## src/rtl/lcd_timing_driver_if.sv

```systemverilog
// Bundles the content-stage handshake and panel pins of the LCD timing driver.
// master = timing driver, slave = content stage / panel side.
interface lcd_timing_driver_if;
    logic [23:0] pixel_data;
    logic        pattern_en;
    logic [10:0] pixel_xpos;
    logic [10:0] pixel_ypos;
    logic [10:0] h_disp;
    logic [10:0] v_disp;
    logic        lcd_hs;
    logic        lcd_vs;
    logic        lcd_de;
    logic [23:0] lcd_rgb;
    logic        lcd_bl;
    logic        lcd_rst;
    logic        frame_start;

    modport master (
        input  pixel_data, pattern_en,
        output pixel_xpos, pixel_ypos, h_disp, v_disp,
               lcd_hs, lcd_vs, lcd_de, lcd_rgb, lcd_bl, lcd_rst, frame_start
    );

    modport slave (
        output pixel_data, pattern_en,
        input  pixel_xpos, pixel_ypos, h_disp, v_disp,
               lcd_hs, lcd_vs, lcd_de, lcd_rgb, lcd_bl, lcd_rst, frame_start
    );
endinterface

```

## src/rtl/lcd_timing_driver.sv

```systemverilog
// RGB-LCD timing generator/output stage; TIMING_TEST_PATTERN_EN adds 8 colour bars.
// Latency: outputs decode the counters combinationally; pixel_xpos leads lcd_de by 1 cycle.
// Backpressure: none, free-running at lcd_pclk; content stage must answer in 1 cycle.
module lcd_timing_driver #(
    parameter int H_SYNC  = 41,
    parameter int H_BACK  = 2,
    parameter int H_DISP  = 480,
    parameter int H_FRONT = 2,
    parameter int H_TOTAL = 525,
    parameter int V_SYNC  = 10,
    parameter int V_BACK  = 2,
    parameter int V_DISP  = 272,
    parameter int V_FRONT = 2,
    parameter int V_TOTAL = 286
) (
    input  logic                lcd_pclk,
    input  logic                rst_n,
    lcd_timing_driver_if.master lcd
);

    localparam logic [10:0] H_SYNC_W = 11'(H_SYNC);
    localparam logic [10:0] V_SYNC_W = 11'(V_SYNC);
    localparam logic [10:0] H_LAST   = 11'(H_TOTAL - 1);
    localparam logic [10:0] V_LAST   = 11'(V_TOTAL - 1);
    localparam logic [10:0] HA       = 11'(H_SYNC + H_BACK);
    localparam logic [10:0] HA_M1    = 11'(H_SYNC + H_BACK - 1);
    localparam logic [10:0] H_END    = 11'(H_SYNC + H_BACK + H_DISP);
    localparam logic [10:0] H_END_M1 = 11'(H_SYNC + H_BACK + H_DISP - 1);
    localparam logic [10:0] VA       = 11'(V_SYNC + V_BACK);
    localparam logic [10:0] V_END    = 11'(V_SYNC + V_BACK + V_DISP);

    logic [10:0] h_cnt;
    logic [10:0] v_cnt;
    logic        v_act;
    logic        de;
    logic        data_req;
    logic [23:0] rgb;

    always_ff @(posedge lcd_pclk or negedge rst_n) begin
        if (!rst_n) begin
            h_cnt <= '0;
            v_cnt <= '0;
        end else if (h_cnt == H_LAST) begin
            h_cnt <= '0;
            v_cnt <= (v_cnt == V_LAST) ? 11'd0 : v_cnt + 11'd1;
        end else begin
            h_cnt <= h_cnt + 11'd1;
        end
    end

    assign v_act    = (v_cnt >= VA) && (v_cnt < V_END);
    assign de       = v_act && (h_cnt >= HA) && (h_cnt < H_END);
    // One column ahead of de so the content stage's register lines up with it.
    assign data_req = v_act && (h_cnt >= HA_M1) && (h_cnt < H_END_M1);

    assign lcd.lcd_hs      = (h_cnt >= H_SYNC_W);
    assign lcd.lcd_vs      = (v_cnt >= V_SYNC_W);
    assign lcd.lcd_de      = de;
    assign lcd.pixel_xpos  = data_req ? (h_cnt - HA_M1) : 11'd0;
    assign lcd.pixel_ypos  = v_act ? (v_cnt - VA) : 11'd0;
    assign lcd.h_disp      = 11'(H_DISP);
    assign lcd.v_disp      = 11'(V_DISP);
    assign lcd.lcd_bl      = 1'b1;
    assign lcd.lcd_rst     = 1'b1;
    assign lcd.frame_start = (h_cnt == 11'd0) && (v_cnt == 11'd0);

`ifdef TIMING_TEST_PATTERN_EN
    localparam logic [11:0] H_DISP_W12 = 12'(H_DISP);

    // bar_idx = floor(col*8/H_DISP) tracked as quotient/remainder, no divider.
    logic [2:0]  bar_idx;
    logic [11:0] bar_rem;
    logic [11:0] rem_step;
    logic [23:0] bar_rgb;

    assign rem_step = bar_rem + 12'd8;

    always_ff @(posedge lcd_pclk or negedge rst_n) begin
        if (!rst_n) begin
            bar_idx <= '0;
            bar_rem <= '0;
        end else if (h_cnt == HA_M1) begin
            bar_idx <= '0;
            bar_rem <= '0;
        end else if (rem_step >= H_DISP_W12) begin
            bar_idx <= bar_idx + 3'd1;
            bar_rem <= rem_step - H_DISP_W12;
        end else begin
            bar_rem <= rem_step;
        end
    end

    always_comb begin
        bar_rgb = 24'h000000;
        case (bar_idx)
            3'd0: bar_rgb = 24'hFFFFFF;
            3'd1: bar_rgb = 24'hFFFF00;
            3'd2: bar_rgb = 24'h00FFFF;
            3'd3: bar_rgb = 24'h00FF00;
            3'd4: bar_rgb = 24'hFF00FF;
            3'd5: bar_rgb = 24'hFF0000;
            3'd6: bar_rgb = 24'h0000FF;
            default: bar_rgb = 24'h000000;
        endcase
    end
`else
    logic unused_pattern_en;
    assign unused_pattern_en = lcd.pattern_en;
`endif

    always_comb begin
        rgb = 24'h000000;
        if (de) begin
            rgb = lcd.pixel_data;
`ifdef TIMING_TEST_PATTERN_EN
            if (lcd.pattern_en) begin
                rgb = bar_rgb;
            end
`endif
        end
    end

    assign lcd.lcd_rgb = rgb;

endmodule

```

## src/flat_wrapper.sv

```systemverilog
// flat-port wrapper written by rule: the top's interface ports become plain ports
module lcd_timing_driver_flat 
#(
    parameter int H_SYNC  = 41,
    parameter int H_BACK  = 2,
    parameter int H_DISP  = 480,
    parameter int H_FRONT = 2,
    parameter int H_TOTAL = 525,
    parameter int V_SYNC  = 10,
    parameter int V_BACK  = 2,
    parameter int V_DISP  = 272,
    parameter int V_FRONT = 2,
    parameter int V_TOTAL = 286
)
  (lcd_pclk, rst_n, lcd_pixel_data, lcd_pattern_en, lcd_pixel_xpos, lcd_pixel_ypos, lcd_h_disp, lcd_v_disp, lcd_lcd_hs, lcd_lcd_vs, lcd_lcd_de, lcd_lcd_rgb, lcd_lcd_bl, lcd_lcd_rst, lcd_frame_start);
  lcd_timing_driver_if lcd_i ();
  input  logic lcd_pclk;
  input  logic rst_n;
  input wire logic [$bits(lcd_i.pixel_data)-1:0] lcd_pixel_data;
  input wire logic [$bits(lcd_i.pattern_en)-1:0] lcd_pattern_en;
  output wire logic [$bits(lcd_i.pixel_xpos)-1:0] lcd_pixel_xpos;
  output wire logic [$bits(lcd_i.pixel_ypos)-1:0] lcd_pixel_ypos;
  output wire logic [$bits(lcd_i.h_disp)-1:0] lcd_h_disp;
  output wire logic [$bits(lcd_i.v_disp)-1:0] lcd_v_disp;
  output wire logic [$bits(lcd_i.lcd_hs)-1:0] lcd_lcd_hs;
  output wire logic [$bits(lcd_i.lcd_vs)-1:0] lcd_lcd_vs;
  output wire logic [$bits(lcd_i.lcd_de)-1:0] lcd_lcd_de;
  output wire logic [$bits(lcd_i.lcd_rgb)-1:0] lcd_lcd_rgb;
  output wire logic [$bits(lcd_i.lcd_bl)-1:0] lcd_lcd_bl;
  output wire logic [$bits(lcd_i.lcd_rst)-1:0] lcd_lcd_rst;
  output wire logic [$bits(lcd_i.frame_start)-1:0] lcd_frame_start;
  assign lcd_i.pixel_data = lcd_pixel_data;
  assign lcd_i.pattern_en = lcd_pattern_en;
  assign lcd_pixel_xpos = lcd_i.pixel_xpos;
  assign lcd_pixel_ypos = lcd_i.pixel_ypos;
  assign lcd_h_disp = lcd_i.h_disp;
  assign lcd_v_disp = lcd_i.v_disp;
  assign lcd_lcd_hs = lcd_i.lcd_hs;
  assign lcd_lcd_vs = lcd_i.lcd_vs;
  assign lcd_lcd_de = lcd_i.lcd_de;
  assign lcd_lcd_rgb = lcd_i.lcd_rgb;
  assign lcd_lcd_bl = lcd_i.lcd_bl;
  assign lcd_lcd_rst = lcd_i.lcd_rst;
  assign lcd_frame_start = lcd_i.frame_start;
  lcd_timing_driver #(.H_SYNC(H_SYNC), .H_BACK(H_BACK), .H_DISP(H_DISP), .H_FRONT(H_FRONT), .H_TOTAL(H_TOTAL), .V_SYNC(V_SYNC), .V_BACK(V_BACK), .V_DISP(V_DISP), .V_FRONT(V_FRONT), .V_TOTAL(V_TOTAL)) u_core (.lcd_pclk(lcd_pclk), .rst_n(rst_n), .lcd(lcd_i));
endmodule
```

## config.mk

```make
export PLATFORM = ihp-sg13g2
export DESIGN_NAME = lcd_timing_driver_flat
export DESIGN_NICKNAME = d
export VERILOG_FILES = /design/src/rtl/lcd_timing_driver_if.sv /design/src/rtl/lcd_timing_driver.sv /design/src/flat_wrapper.sv
export SDC_FILE = /design/constraint.sdc
export NUM_CORES = 1
export LEC_CHECK = 0
export ABC_AREA = 0
export ABC_CLOCK_PERIOD_IN_PS = 1600
export BUFFER_PORTS_ARGS = -buffer_cell sg13g2_buf_2
export CORE_MARGIN = 20
export CORE_UTILIZATION = 45
export CTS_CLUSTER_DIAMETER = 100
export DETAILED_ROUTE_END_ITERATION = 8
export PLACE_DENSITY = 0.86
export SYNTH_ARGS = -nofsm -noshare
export SYNTH_HDL_FRONTEND = slang
export SYNTH_SLANG_ARGS = --single-unit
```

## constraint.sdc

```tcl
create_clock -name lcd_pclk -period 1.6 [get_ports lcd_pclk]
set_clock_uncertainty 0.15 [all_clocks]
set_input_delay 0.08 -clock lcd_pclk [delete_from_list [all_inputs] [get_ports lcd_pclk]]
set_output_delay 0.08 -clock lcd_pclk [all_outputs]
set_load 0.05 [all_outputs]
```

==> impl_metrics.tcl, run 1 <==
set metrics [dict create \
    status "finished with violations" \
    violations "setup timing" \
    slew_viol_final 0 \
    place_hpwl_um 6280 \
    internal-power_uw 869 \
    power_uw 1080 \
    fin_nets 371 \
    rsz0062_at_grt "yes" \
    grt_max_degree 9 \
    hold_class "register to register" \
    regToRegStartpoint "u_core.h_cnt[1]$_DFF_PN0_" \
    vias 1885 \
    clock_power_share 0.230 \
    end_kind "output port" \
    setup_slack_ps -16.1 \
    cp-start-kind "register" \
    worstSetupEndpoint "lcd_lcd_rgb[15]" \
    crit_fanout 8 \
    ys_seq_area_frac 0.337 \
    die_h_um 124 \
    place_area_um2 3850 \
    fin_area_um2 4640 \
    diodes 0 \
    clock_latency_ps 200 \
    gp_congestion 0.611 \
    crit_arrival_ps 1390 \
    final_antenna_net_count 0 \
    grt_pass1_wl_um 12300 \
    r2r-end "u_core.h_cnt[10]$_DFF_PN0_" \
    clk_path_buf_depth 2 \
    io_buffers 71 \
    drv_fanout 0 \
    final_cell_mix "buf_2, buf_8, buf_1" \
    switching_share 0.192 \
    cts.clk_slew.worst_paths_ps 50 \
    hold_viol_final 0 \
    h-tree-depth 2 \
    dp_cells 326 \
    yosys_warnings 1 \
    leakage_uw 0.172 \
    vias_per_cell 5.48 \
    vdd_ir_drop_max_mv 2.71 \
    drt_iter0_drc 114 \
    start_util 0.479 \
    grt_overflow 0 \
    first_global_vias 1810 \
    drive_gt1_frac 0.340 \
    final.min_clock_period_ps 1620 \
    worst_slew_pin_slew_ps 213 \
    cts_tree "built" \
    multi_input_area_um2 1710 \
    power_switching_uw 207 \
    drc 0 \
    r2r_slack_ps 80 \
    syn_inst 239 \
    core_area_um2 6670 \
    ys_types 33 \
    num_io_pins 101 \
    seqCellArea_um2 1090 \
    r2r_cells 6 \
    comb_power_share 0.090 \
    final_cells 344 \
    syn_area_per_cell_um2 13.4 \
    cts_buffers 5 \
    finalCritPeriodShare 1.01 \
    syn2layout_area_growth_pct 45.0 \
    required_ps 1370 \
    wl_um 8550 \
    final_common_cell "buf_2" \
    fill_cells 313 \
    first_pass_iters 4 \
    cts.sinks 22 \
    routedWlPerCell_um 24.9 \
    max_slew_margin 0.915 \
    path_class "register to output port" \
    power_frac_seq 0.680 \
    die_w_um 124 \
    antenna_found_initial 0 \
    maxCapViolCount 0 \
    die_area_um2 15400 \
    crit_start "u_core.v_cnt[9]$_DFFE_PN0P_" \
    rows 21 \
    tapCellCount 0 \
    pre_cts_slack_ps 47.4 \
    cts_root_buf "buf_4" \
    p_per_area_nw_per_um2 232 \
    ys_ff_latch 22 \
    gr-usage-all-layers 0.0713 \
    post-route-util 0.695 \
    setup_viol 14 \
    timing.fmax_ghz 0.619 \
    netlist_area_um2 3200 \
]
power by group through the flow:
| stage | Clock, uW | Sequential, uW | Combinational, uW |
|---|---|---|---|
| detailed placement | 0 | 741 | 90.6 |
| floorplan | 0 | 741 | 76.6 |
| global route | 273 | 731 | 102 |
| global placement | 0 | 741 | 89.7 |
| finish | 247 | 732 | 96.6 |
| CTS | 247 | 732 | 92.1 |
registers in the layout (all words and copies together) (netlist names):
name and cells:
u_core.v_cnt 11, u_core.h_cnt 11
per-stage QoR:
stage	hold WS, ps	setup TNS, ps
floorplan	27.0	-302
global placement	131	0
detailed placement	136	0
CTS	149	0
global route	159	-2600
finish	151	-95.8
layer usage:
| layer | part of all wire | track usage | up-vias | wire, um |
|---|---|---|---|---|
| Metal4 | 0.037 | 0.000907 | 0 | 314 |
| Metal5 | 0 | 0 | - | 0 |
| Metal2 | 0.52 | 0.181 | 856 | 4450 |
| Metal3 | 0.44 | 0.112 | 66 | 3790 |
| Metal1 | - | - | 963 | - |
kinds of logic after synthesis:
group,count (synthesis),share of synthesized area
other,2,0.00454
DFF,22,0.337
xor gates and xnor gates,19,0.0863
AOI/OAI and AO/OA,30,0.0902
and+or+nand+nor,114,0.333
buffers and inverters,52,0.149
synth_stat cells:
| library cell | instances | area share |
|---|---|---|
| or2_1 | 4 | 0.011 |
| nand3_1 | 7 | 0.020 |
| buf_8 | 3 | 0.022 |
| tiehi | 1 | 0.0023 |
| a22oi_1 | 2 | 0.0068 |
| and3_1 | 3 | 0.012 |
| nand4_1 | 9 | 0.031 |
| or4_2 | 1 | 0.0051 |
| xnor2_1 | 11 | 0.050 |
| or3_1 | 1 | 0.0040 |
| o21ai_1 | 15 | 0.043 |
| or3_2 | 1 | 0.0045 |
| a221oi_1 | 1 | 0.0045 |
| and2_1 | 28 | 0.079 |
| nand2b_1 | 5 | 0.014 |
| buf_2 | 3 | 0.0085 |
| tielo | 1 | 0.0023 |
| xor2_1 | 8 | 0.036 |
| buf_16 | 1 | 0.014 |
| nor2b_1 | 3 | 0.0085 |
| a21o_1 | 2 | 0.0079 |
| nor4_1 | 2 | 0.0068 |
| nand3b_1 | 4 | 0.016 |
| dfrbpq_1 | 22 | 0.34 |
| a21oi_1 | 10 | 0.028 |
| nand2_1 | 11 | 0.025 |
| inv_1 | 8 | 0.014 |
| and4_1 | 2 | 0.0091 |
| nor3_2 | 2 | 0.010 |
| nor3_1 | 10 | 0.028 |
| buf_4 | 3 | 0.014 |
| buf_1 | 34 | 0.077 |
| nor2_1 | 21 | 0.048 |
worst max-delay path, cell delays in order, from the launching register on:
cell	delay, ps
dfrbpq_1	220
nor2_2	100
and3_1	150
a22oi_1	140
nor3_2	190
buf_2	170
and2_2	130
buf_8	90
timing repair:
action / CTS / global route
pin swaps: 7 / 21
endpoints found under the setup margin: 31 / 36
setup buffers: 7 / 3
hold buffers: 1 / 0
endpoints found under the hold margin: 5 / 0
gates resized for setup: 44 / 57
how the worst min path moves through the flow:
stage	start	endpoint	slack, ps	cells past startpoint
finish	u_core.h_cnt[10]$_DFF_PN0_	u_core.h_cnt[10]$_DFF_PN0_	150	1
global route	u_core.h_cnt[10]$_DFF_PN0_	u_core.h_cnt[10]$_DFF_PN0_	160	1
CTS	u_core.h_cnt[10]$_DFF_PN0_	u_core.h_cnt[10]$_DFF_PN0_	150	1
detailed placement	u_core.h_cnt[10]$_DFF_PN0_	u_core.h_cnt[10]$_DFF_PN0_	140	1
global placement	u_core.h_cnt[10]$_DFF_PN0_	u_core.h_cnt[10]$_DFF_PN0_	130	1
floorplan	rst_n	u_core.h_cnt[0]$_DFF_PN0_	30	0
layout make-up:
class	instances	share of cell area
tie cells	28	0.0438
flip-flops and latches	22	0.234
clock buffers	5	0.0157
inverters	8	0.00939
repair buffers	116	0.326
multi-input cells	163	0.368
clock inverters	2	0.00235
Note: power is estimated with default switching activity, not from simulation.
==> inputs of run 2 (changes only) <==
--- a/config.mk
+++ b/config.mk
@@ -9,10 +9,11 @@
 export ABC_CLOCK_PERIOD_IN_PS = 1600
 export BUFFER_PORTS_ARGS = -buffer_cell sg13g2_buf_2
 export CORE_MARGIN = 20
-export CORE_UTILIZATION = 45
+export CORE_UTILIZATION = 48
 export CTS_CLUSTER_DIAMETER = 100
 export DETAILED_ROUTE_END_ITERATION = 8
-export PLACE_DENSITY = 0.86
+export GPL_TIMING_DRIVEN = 0
+export PLACE_DENSITY_LB_ADDON = 0.2
 export SYNTH_ARGS = -nofsm -noshare
 export SYNTH_HDL_FRONTEND = slang
 export SYNTH_SLANG_ARGS = --single-unit
==> run 2 against run 1 <==
The flow still finishes with violations (setup timing). Global-route usage up 1.5 points. Flip-flop and latch count stayed put. Worst hold slack got worse by 58 ps. Via count is 21% higher. Final cell count increased by 12%. First-iteration DRC count up 130%. Routed wire length up 38%. Combinational power up 19%. Register-to-register slack lost 60 ps. Critical endpoint is now lcd_lcd_rgb[16].
==> impl_metrics.tcl, run 2 (synthesized netlist as in run 1, its figures left out) <==
set metrics [dict create \
    die_w_um 122 \
    cts_root_buf "buf_4" \
    max_slew_margin 0.900 \
    final_common_cell "buf_1" \
    seqCellArea_um2 1090 \
    use_metal3 0.134 \
    setup_slack_ps -139 \
    antenna_found_initial 0 \
    grt_pass1_wl_um 13900 \
    p_per_area_nw_per_um2 205 \
    drv_fanout 0 \
    leakage_uw 0.122 \
    io_buffers 71 \
    fill_cells 173 \
    dp_cells 351 \
    fin_nets 411 \
    vias 2286 \
    grt_max_degree 9 \
    crit_arrival_ps 1510 \
    final_antenna_net_count 0 \
    drt_iter0_drc 263 \
    diodes 0 \
    timing.fmax_ghz 0.575 \
    hold_viol_final 0 \
    clk_path_buf_depth 2 \
    violations "setup timing" \
    rsz0062_at_grt "yes" \
    syn2layout_area_growth_pct 68.9 \
    vdd_ir_drop_max_mv 4.45 \
    drive_gt1_frac 0.359 \
    wl_um 11800 \
    hold_class "input port to asynchronous set/reset pin" \
    end_kind "output port" \
    gr-usage-all-layers 0.0860 \
    first_global_vias 2018 \
    r2r-end "u_core.v_cnt[2]$_DFFE_PN0P_" \
    worst_slew_pin_slew_ps 252 \
    multi_input_area_um2 1760 \
    grt_overflow 0 \
    cts.sinks 22 \
    top_usage_layer "Metal2" \
    path_class "register to output port" \
    top_regs "u_core.h_cnt x11, u_core.v_cnt x11" \
    slew_viol_final 0 \
    num_io_pins 101 \
    die_area_um2 14800 \
    vias_per_cell 5.95 \
    final.min_clock_period_ps 1740 \
    gr-usage-metal2 0.221 \
    place_hpwl_um 6360 \
    status "finished with violations" \
    maxCapViolCount 0 \
    core_area_um2 6130 \
    drc 0 \
    start_util 0.521 \
    routedWlPerCell_um 30.6 \
    final_cell_mix "buf_1, buf_8, buf_2" \
    die_h_um 122 \
    finalCritPeriodShare 1.09 \
    cp-start-kind "register" \
    crit_start "u_core.h_cnt[10]$_DFF_PN0_" \
    first_pass_iters 4 \
    tapCellCount 0 \
    gp_congestion 0.532 \
    r2r_slack_ps 20 \
    cts.clk_slew.worst_paths_ps 50 \
    regToRegStartpoint "u_core.h_cnt[10]$_DFF_PN0_" \
    grtUsagemetal4 0 \
    cts_tree "built" \
    setup_viol 32 \
    clock_latency_ps 200 \
    final_cells 384 \
    h-tree-depth 2 \
    r2r_cells 7 \
    cts_buffers 5 \
    power_uw 1110 \
    rows 20 \
    crit_fanout 8 \
    worstSetupEndpoint "lcd_lcd_rgb[16]" \
    required_ps 1370 \
]
[run 2: cell count changes in the layout (fill, tap and decap cells not counted), sizes merged]
cell / delta
buf: +41
dlygate4sd3: -1
[run 2: per-stage QoR]
| stage | setup WS (ps) | TNS, ps | util | cell area (um^2) | hold slack, ps |
|---|---|---|---|---|---|
| global placement | -110 | -2250 | 0.657 | 4030 | 133 |
| finish | -139 | -2730 | 0.880 | 5400 | 93.1 |
| detailed placement | -442 | -11030 | 0.675 | 4140 | 134 |
| CTS | -98.4 | -2420 | 0.819 | 5020 | 75.4 |
| global route | -196 | -5430 | 0.880 | 5400 | 86.6 |
| floorplan | -151 | -302 | - | 3390 | 27.0 |
[run 2: worst min-delay path by stage]
stage,depth (start not counted),to
2_1_floorplan,0,u_core.h_cnt[0]$_DFF_PN0_
3_3_place_gp,1,u_core.h_cnt[10]$_DFF_PN0_
3_5_place_dp,1,u_core.h_cnt[10]$_DFF_PN0_
4_1_cts,2,u_core.h_cnt[7]$_DFF_PN0_
5_1_grt,2,u_core.h_cnt[7]$_DFF_PN0_
6_report,2,u_core.h_cnt[8]$_DFF_PN0_
[run 2: cell type report]
type                    count  share of cell area
plain buffers              39              0.0679
clock buffers               5              0.0134
clock inverters             2             0.00202
inverters                   8             0.00806
multi-input cells         163               0.325
flip-flops and latches     22               0.202
tie cells                  28              0.0376
repair buffers            117               0.344
[run 2: layer usage]
layer | part of all wire | routed length, um
Metal2 | 0.48 | 5650
Metal3 | 0.43 | 5060
Metal4 | 0.085 | 1000
Metal5 | 0.0037 | 44
[run 2: worst max-delay path, stage by stage, from the launching register on]
cell,delay (ps)
dfrbpq_1,220
or4_2,280
nor3_2,110
nor2b_1,70
nor3_2,190
buf_8,140
buf_16,80
and2_1,110
buf_8,100
[run 2: timing repair]
item / in CTS / in global routing
hold buffers: 0 / 0
gates cloned: 0 / 0
setup buffers: 25 / 14
endpoints found under the setup margin: 51 / 50
pin swaps: 31 / 24
gates resized for setup: 110 / 53
[run 2: power by group]
group / internal (uW) / switching, uW
logic: 27.4 / 87.2
registers: 732 / 0
clock network: 119 / 139
total: 879 / 227
==> inputs of run 3 (changes only) <==
--- a/config.mk
+++ b/config.mk
@@ -6,7 +6,7 @@
 export NUM_CORES = 1
 export LEC_CHECK = 0
 export ABC_AREA = 0
-export ABC_CLOCK_PERIOD_IN_PS = 1600
+export ABC_CLOCK_PERIOD_IN_PS = 1850
 export BUFFER_PORTS_ARGS = -buffer_cell sg13g2_buf_2
 export CORE_MARGIN = 20
 export CORE_UTILIZATION = 48
==> constraint.sdc (replaced) <==
create_clock -name lcd_pclk -period 1.85 [get_ports lcd_pclk]
set_clock_uncertainty 0.15 [all_clocks]
set_input_delay 0.0925 -clock lcd_pclk [delete_from_list [all_inputs] [get_ports lcd_pclk]]
set_output_delay 0.0925 -clock lcd_pclk [all_outputs]
set_load 0.05 [all_outputs]
==> run 3 against run 2 <==
The run now ends clean. Non-clock buffer count fell by 18. Worst setup slack better by 230 ps. Critical path type unchanged. Via count fell by 18%. Register-to-register slack better by 210 ps. Critical endpoint is now lcd_lcd_rgb[6]. Clock-buffer cell count did not move. Die area unchanged. Flip-flop and latch count stayed put. Worst hold slack got worse by 11 ps. First-iteration DRC count decreased by 55%. Critical path depth grew 1. Highest routed layer is now Metal4. Final cell count is 4.7% lower.
==> impl_metrics.tcl, run 3 (synthesized netlist as in run 1, its figures left out) <==
set metrics [dict create \
    switching_share 0.192 \
    routedWlPerCell_um 23.8 \
    fill_cells 264 \
    wl_um 8730 \
    slew_viol_final 0 \
    cts.clk_slew.worst_paths_ps 40 \
    internal-power_uw 759 \
    die_h_um 122 \
    antenna_found_initial 0 \
    r2r-end "u_core.v_cnt[10]$_DFFE_PN0P_" \
    first_global_vias 1906 \
    vdd_ir_drop_max_mv 3.56 \
    rsz0062_at_grt "yes" \
    core_area_um2 6130 \
    required_ps 1610 \
    final_cell_mix "buf_2, buf_1, and2_1" \
    drt_iter0_drc 118 \
    top_regs "u_core.h_cnt x11, u_core.v_cnt x11" \
    regToRegStartpoint "u_core.h_cnt[6]$_DFF_PN0_" \
    diodes 0 \
    use_metal3 0.128 \
    worst_slew_pin_slew_ps 321 \
    multi_input_area_um2 1670 \
    final_common_cell "buf_2" \
    rows 20 \
    grt_overflow 0 \
    status "finished, final reports clean" \
    comb_power_share 0.103 \
    num_io_pins 101 \
    tapCellCount 0 \
    drc 0 \
    crit_start "u_core.h_cnt[6]$_DFF_PN0_" \
    p_per_area_nw_per_um2 197 \
    vias 1866 \
    seqCellArea_um2 1080 \
    gr-usage-metal2 0.192 \
    drv_fanout 0 \
    wirelength_metal2_um 4490 \
    crit_fanout 8 \
    max_slew_margin 0.872 \
    die_w_um 122 \
    hold_viol_final 0 \
    cp-start-kind "register" \
    path_class "register to output port" \
    cts_tree "built" \
    power_uw 940 \
    fin_nets 393 \
    maxCapViolCount 0 \
    finalCritPeriodShare 0.953 \
    power_switching_uw 180 \
    place_hpwl_um 6360 \
    leakage_uw 0.133 \
    wl_metal3_um 4130 \
    power_frac_seq 0.673 \
    syn2layout_area_growth_pct 49.1 \
    cts.sinks 22 \
    r2r_cells 8 \
    grt_pass1_wl_um 12600 \
    wl_metal4_um 109 \
    end_kind "output port" \
    setup_viol 0 \
    final_antenna_net_count 0 \
    vias_per_cell 5.10 \
    start_util 0.521 \
    final.min_clock_period_ps 1760 \
    gr-usage-all-layers 0.0781 \
    crit_arrival_ps 1520 \
    post-route-util 0.777 \
    first_pass_iters 4 \
    io_buffers 71 \
    r2r_slack_ps 230 \
    hold_class "input port to asynchronous set/reset pin" \
    cts_root_buf "buf_4" \
    grt_max_degree 9 \
    gp_congestion 0.532 \
    clock_power_share 0.223 \
    timing.fmax_ghz 0.567 \
    drive_gt1_frac 0.301 \
    cts_buffers 5 \
    clk_path_buf_depth 2 \
    top_usage_layer "Metal2" \
    clock_latency_ps 190 \
    h-tree-depth 2 \
    die_area_um2 14800 \
    grtUsagemetal4 0 \
]
run 3: worst max-delay path by stage:
stage	end	cells past startpoint
after global placement	lcd_lcd_rgb[20]	9
after floorplan	lcd_pixel_xpos[3]	8
after detailed placement	lcd_lcd_rgb[21]	11
final	lcd_lcd_rgb[6]	9
after CTS	lcd_lcd_rgb[21]	10
after global routing	lcd_pixel_xpos[3]	10
run 3: power groups by stage:
stage / sequential [uW] / clock, uW / combinational [uW]
2_1_floorplan: 641 / 0 / 66.3
3_3_place_gp: 641 / 0 / 88.1
3_5_place_dp: 641 / 0 / 91.0
4_1_cts: 633 / 217 / 91.1
5_1_grt: 632 / 236 / 104
6_report: 633 / 210 / 97.1
run 3: cell type report:
cell class / instances / share of cell area
buffer: 42 / 0.0784
clock buffer: 5 / 0.0152
inverter: 8 / 0.00914
timing repair buffer: 96 / 0.276
clock inverter: 2 / 0.00228
sequential: 22 / 0.227
tie: 28 / 0.0426
multi-input combinational: 163 / 0.349
run 3: what timing repair did:
action / 4_1_cts / 5_1_grt
hold buffers: 0 / 0
pin swaps: 9 / 8
setup buffers: 9 / 2
gates resized for setup: 54 / 29
endpoints found under the setup margin: 42 / 42
cloned: 0 / 0
run 3: metal layers:
layer,share of wire,vias up
Metal5,0,-
Metal4,0.012,0
Metal3,0.47,24
Metal2,0.51,834
Metal1,-,1008
run 3: worst max-delay path: stages (launching register included):
cell and delay (ps):
dfrbpq_2 200, buf_16 80, or4_2 260, nor3_2 110, nor2b_1 70, nor3_2 170, buf_8 130, buf_1 80
and2_1 120, buf_8 100
run 3: metrics by stage:
step	setup TNS [ps]	instances	area (um^2)	hold WS, ps	worst slack [ps]
4_1_cts	0	366	4610	88.4	5.00
6_report	0	366	4770	82.4	87.3
5_1_grt	-4.08	366	4770	113	-4.08
2_1_floorplan	0	265	3390	39.5	86.3
3_3_place_gp	0	336	4030	133	128
3_5_place_dp	-3160	351	4140	134	-204
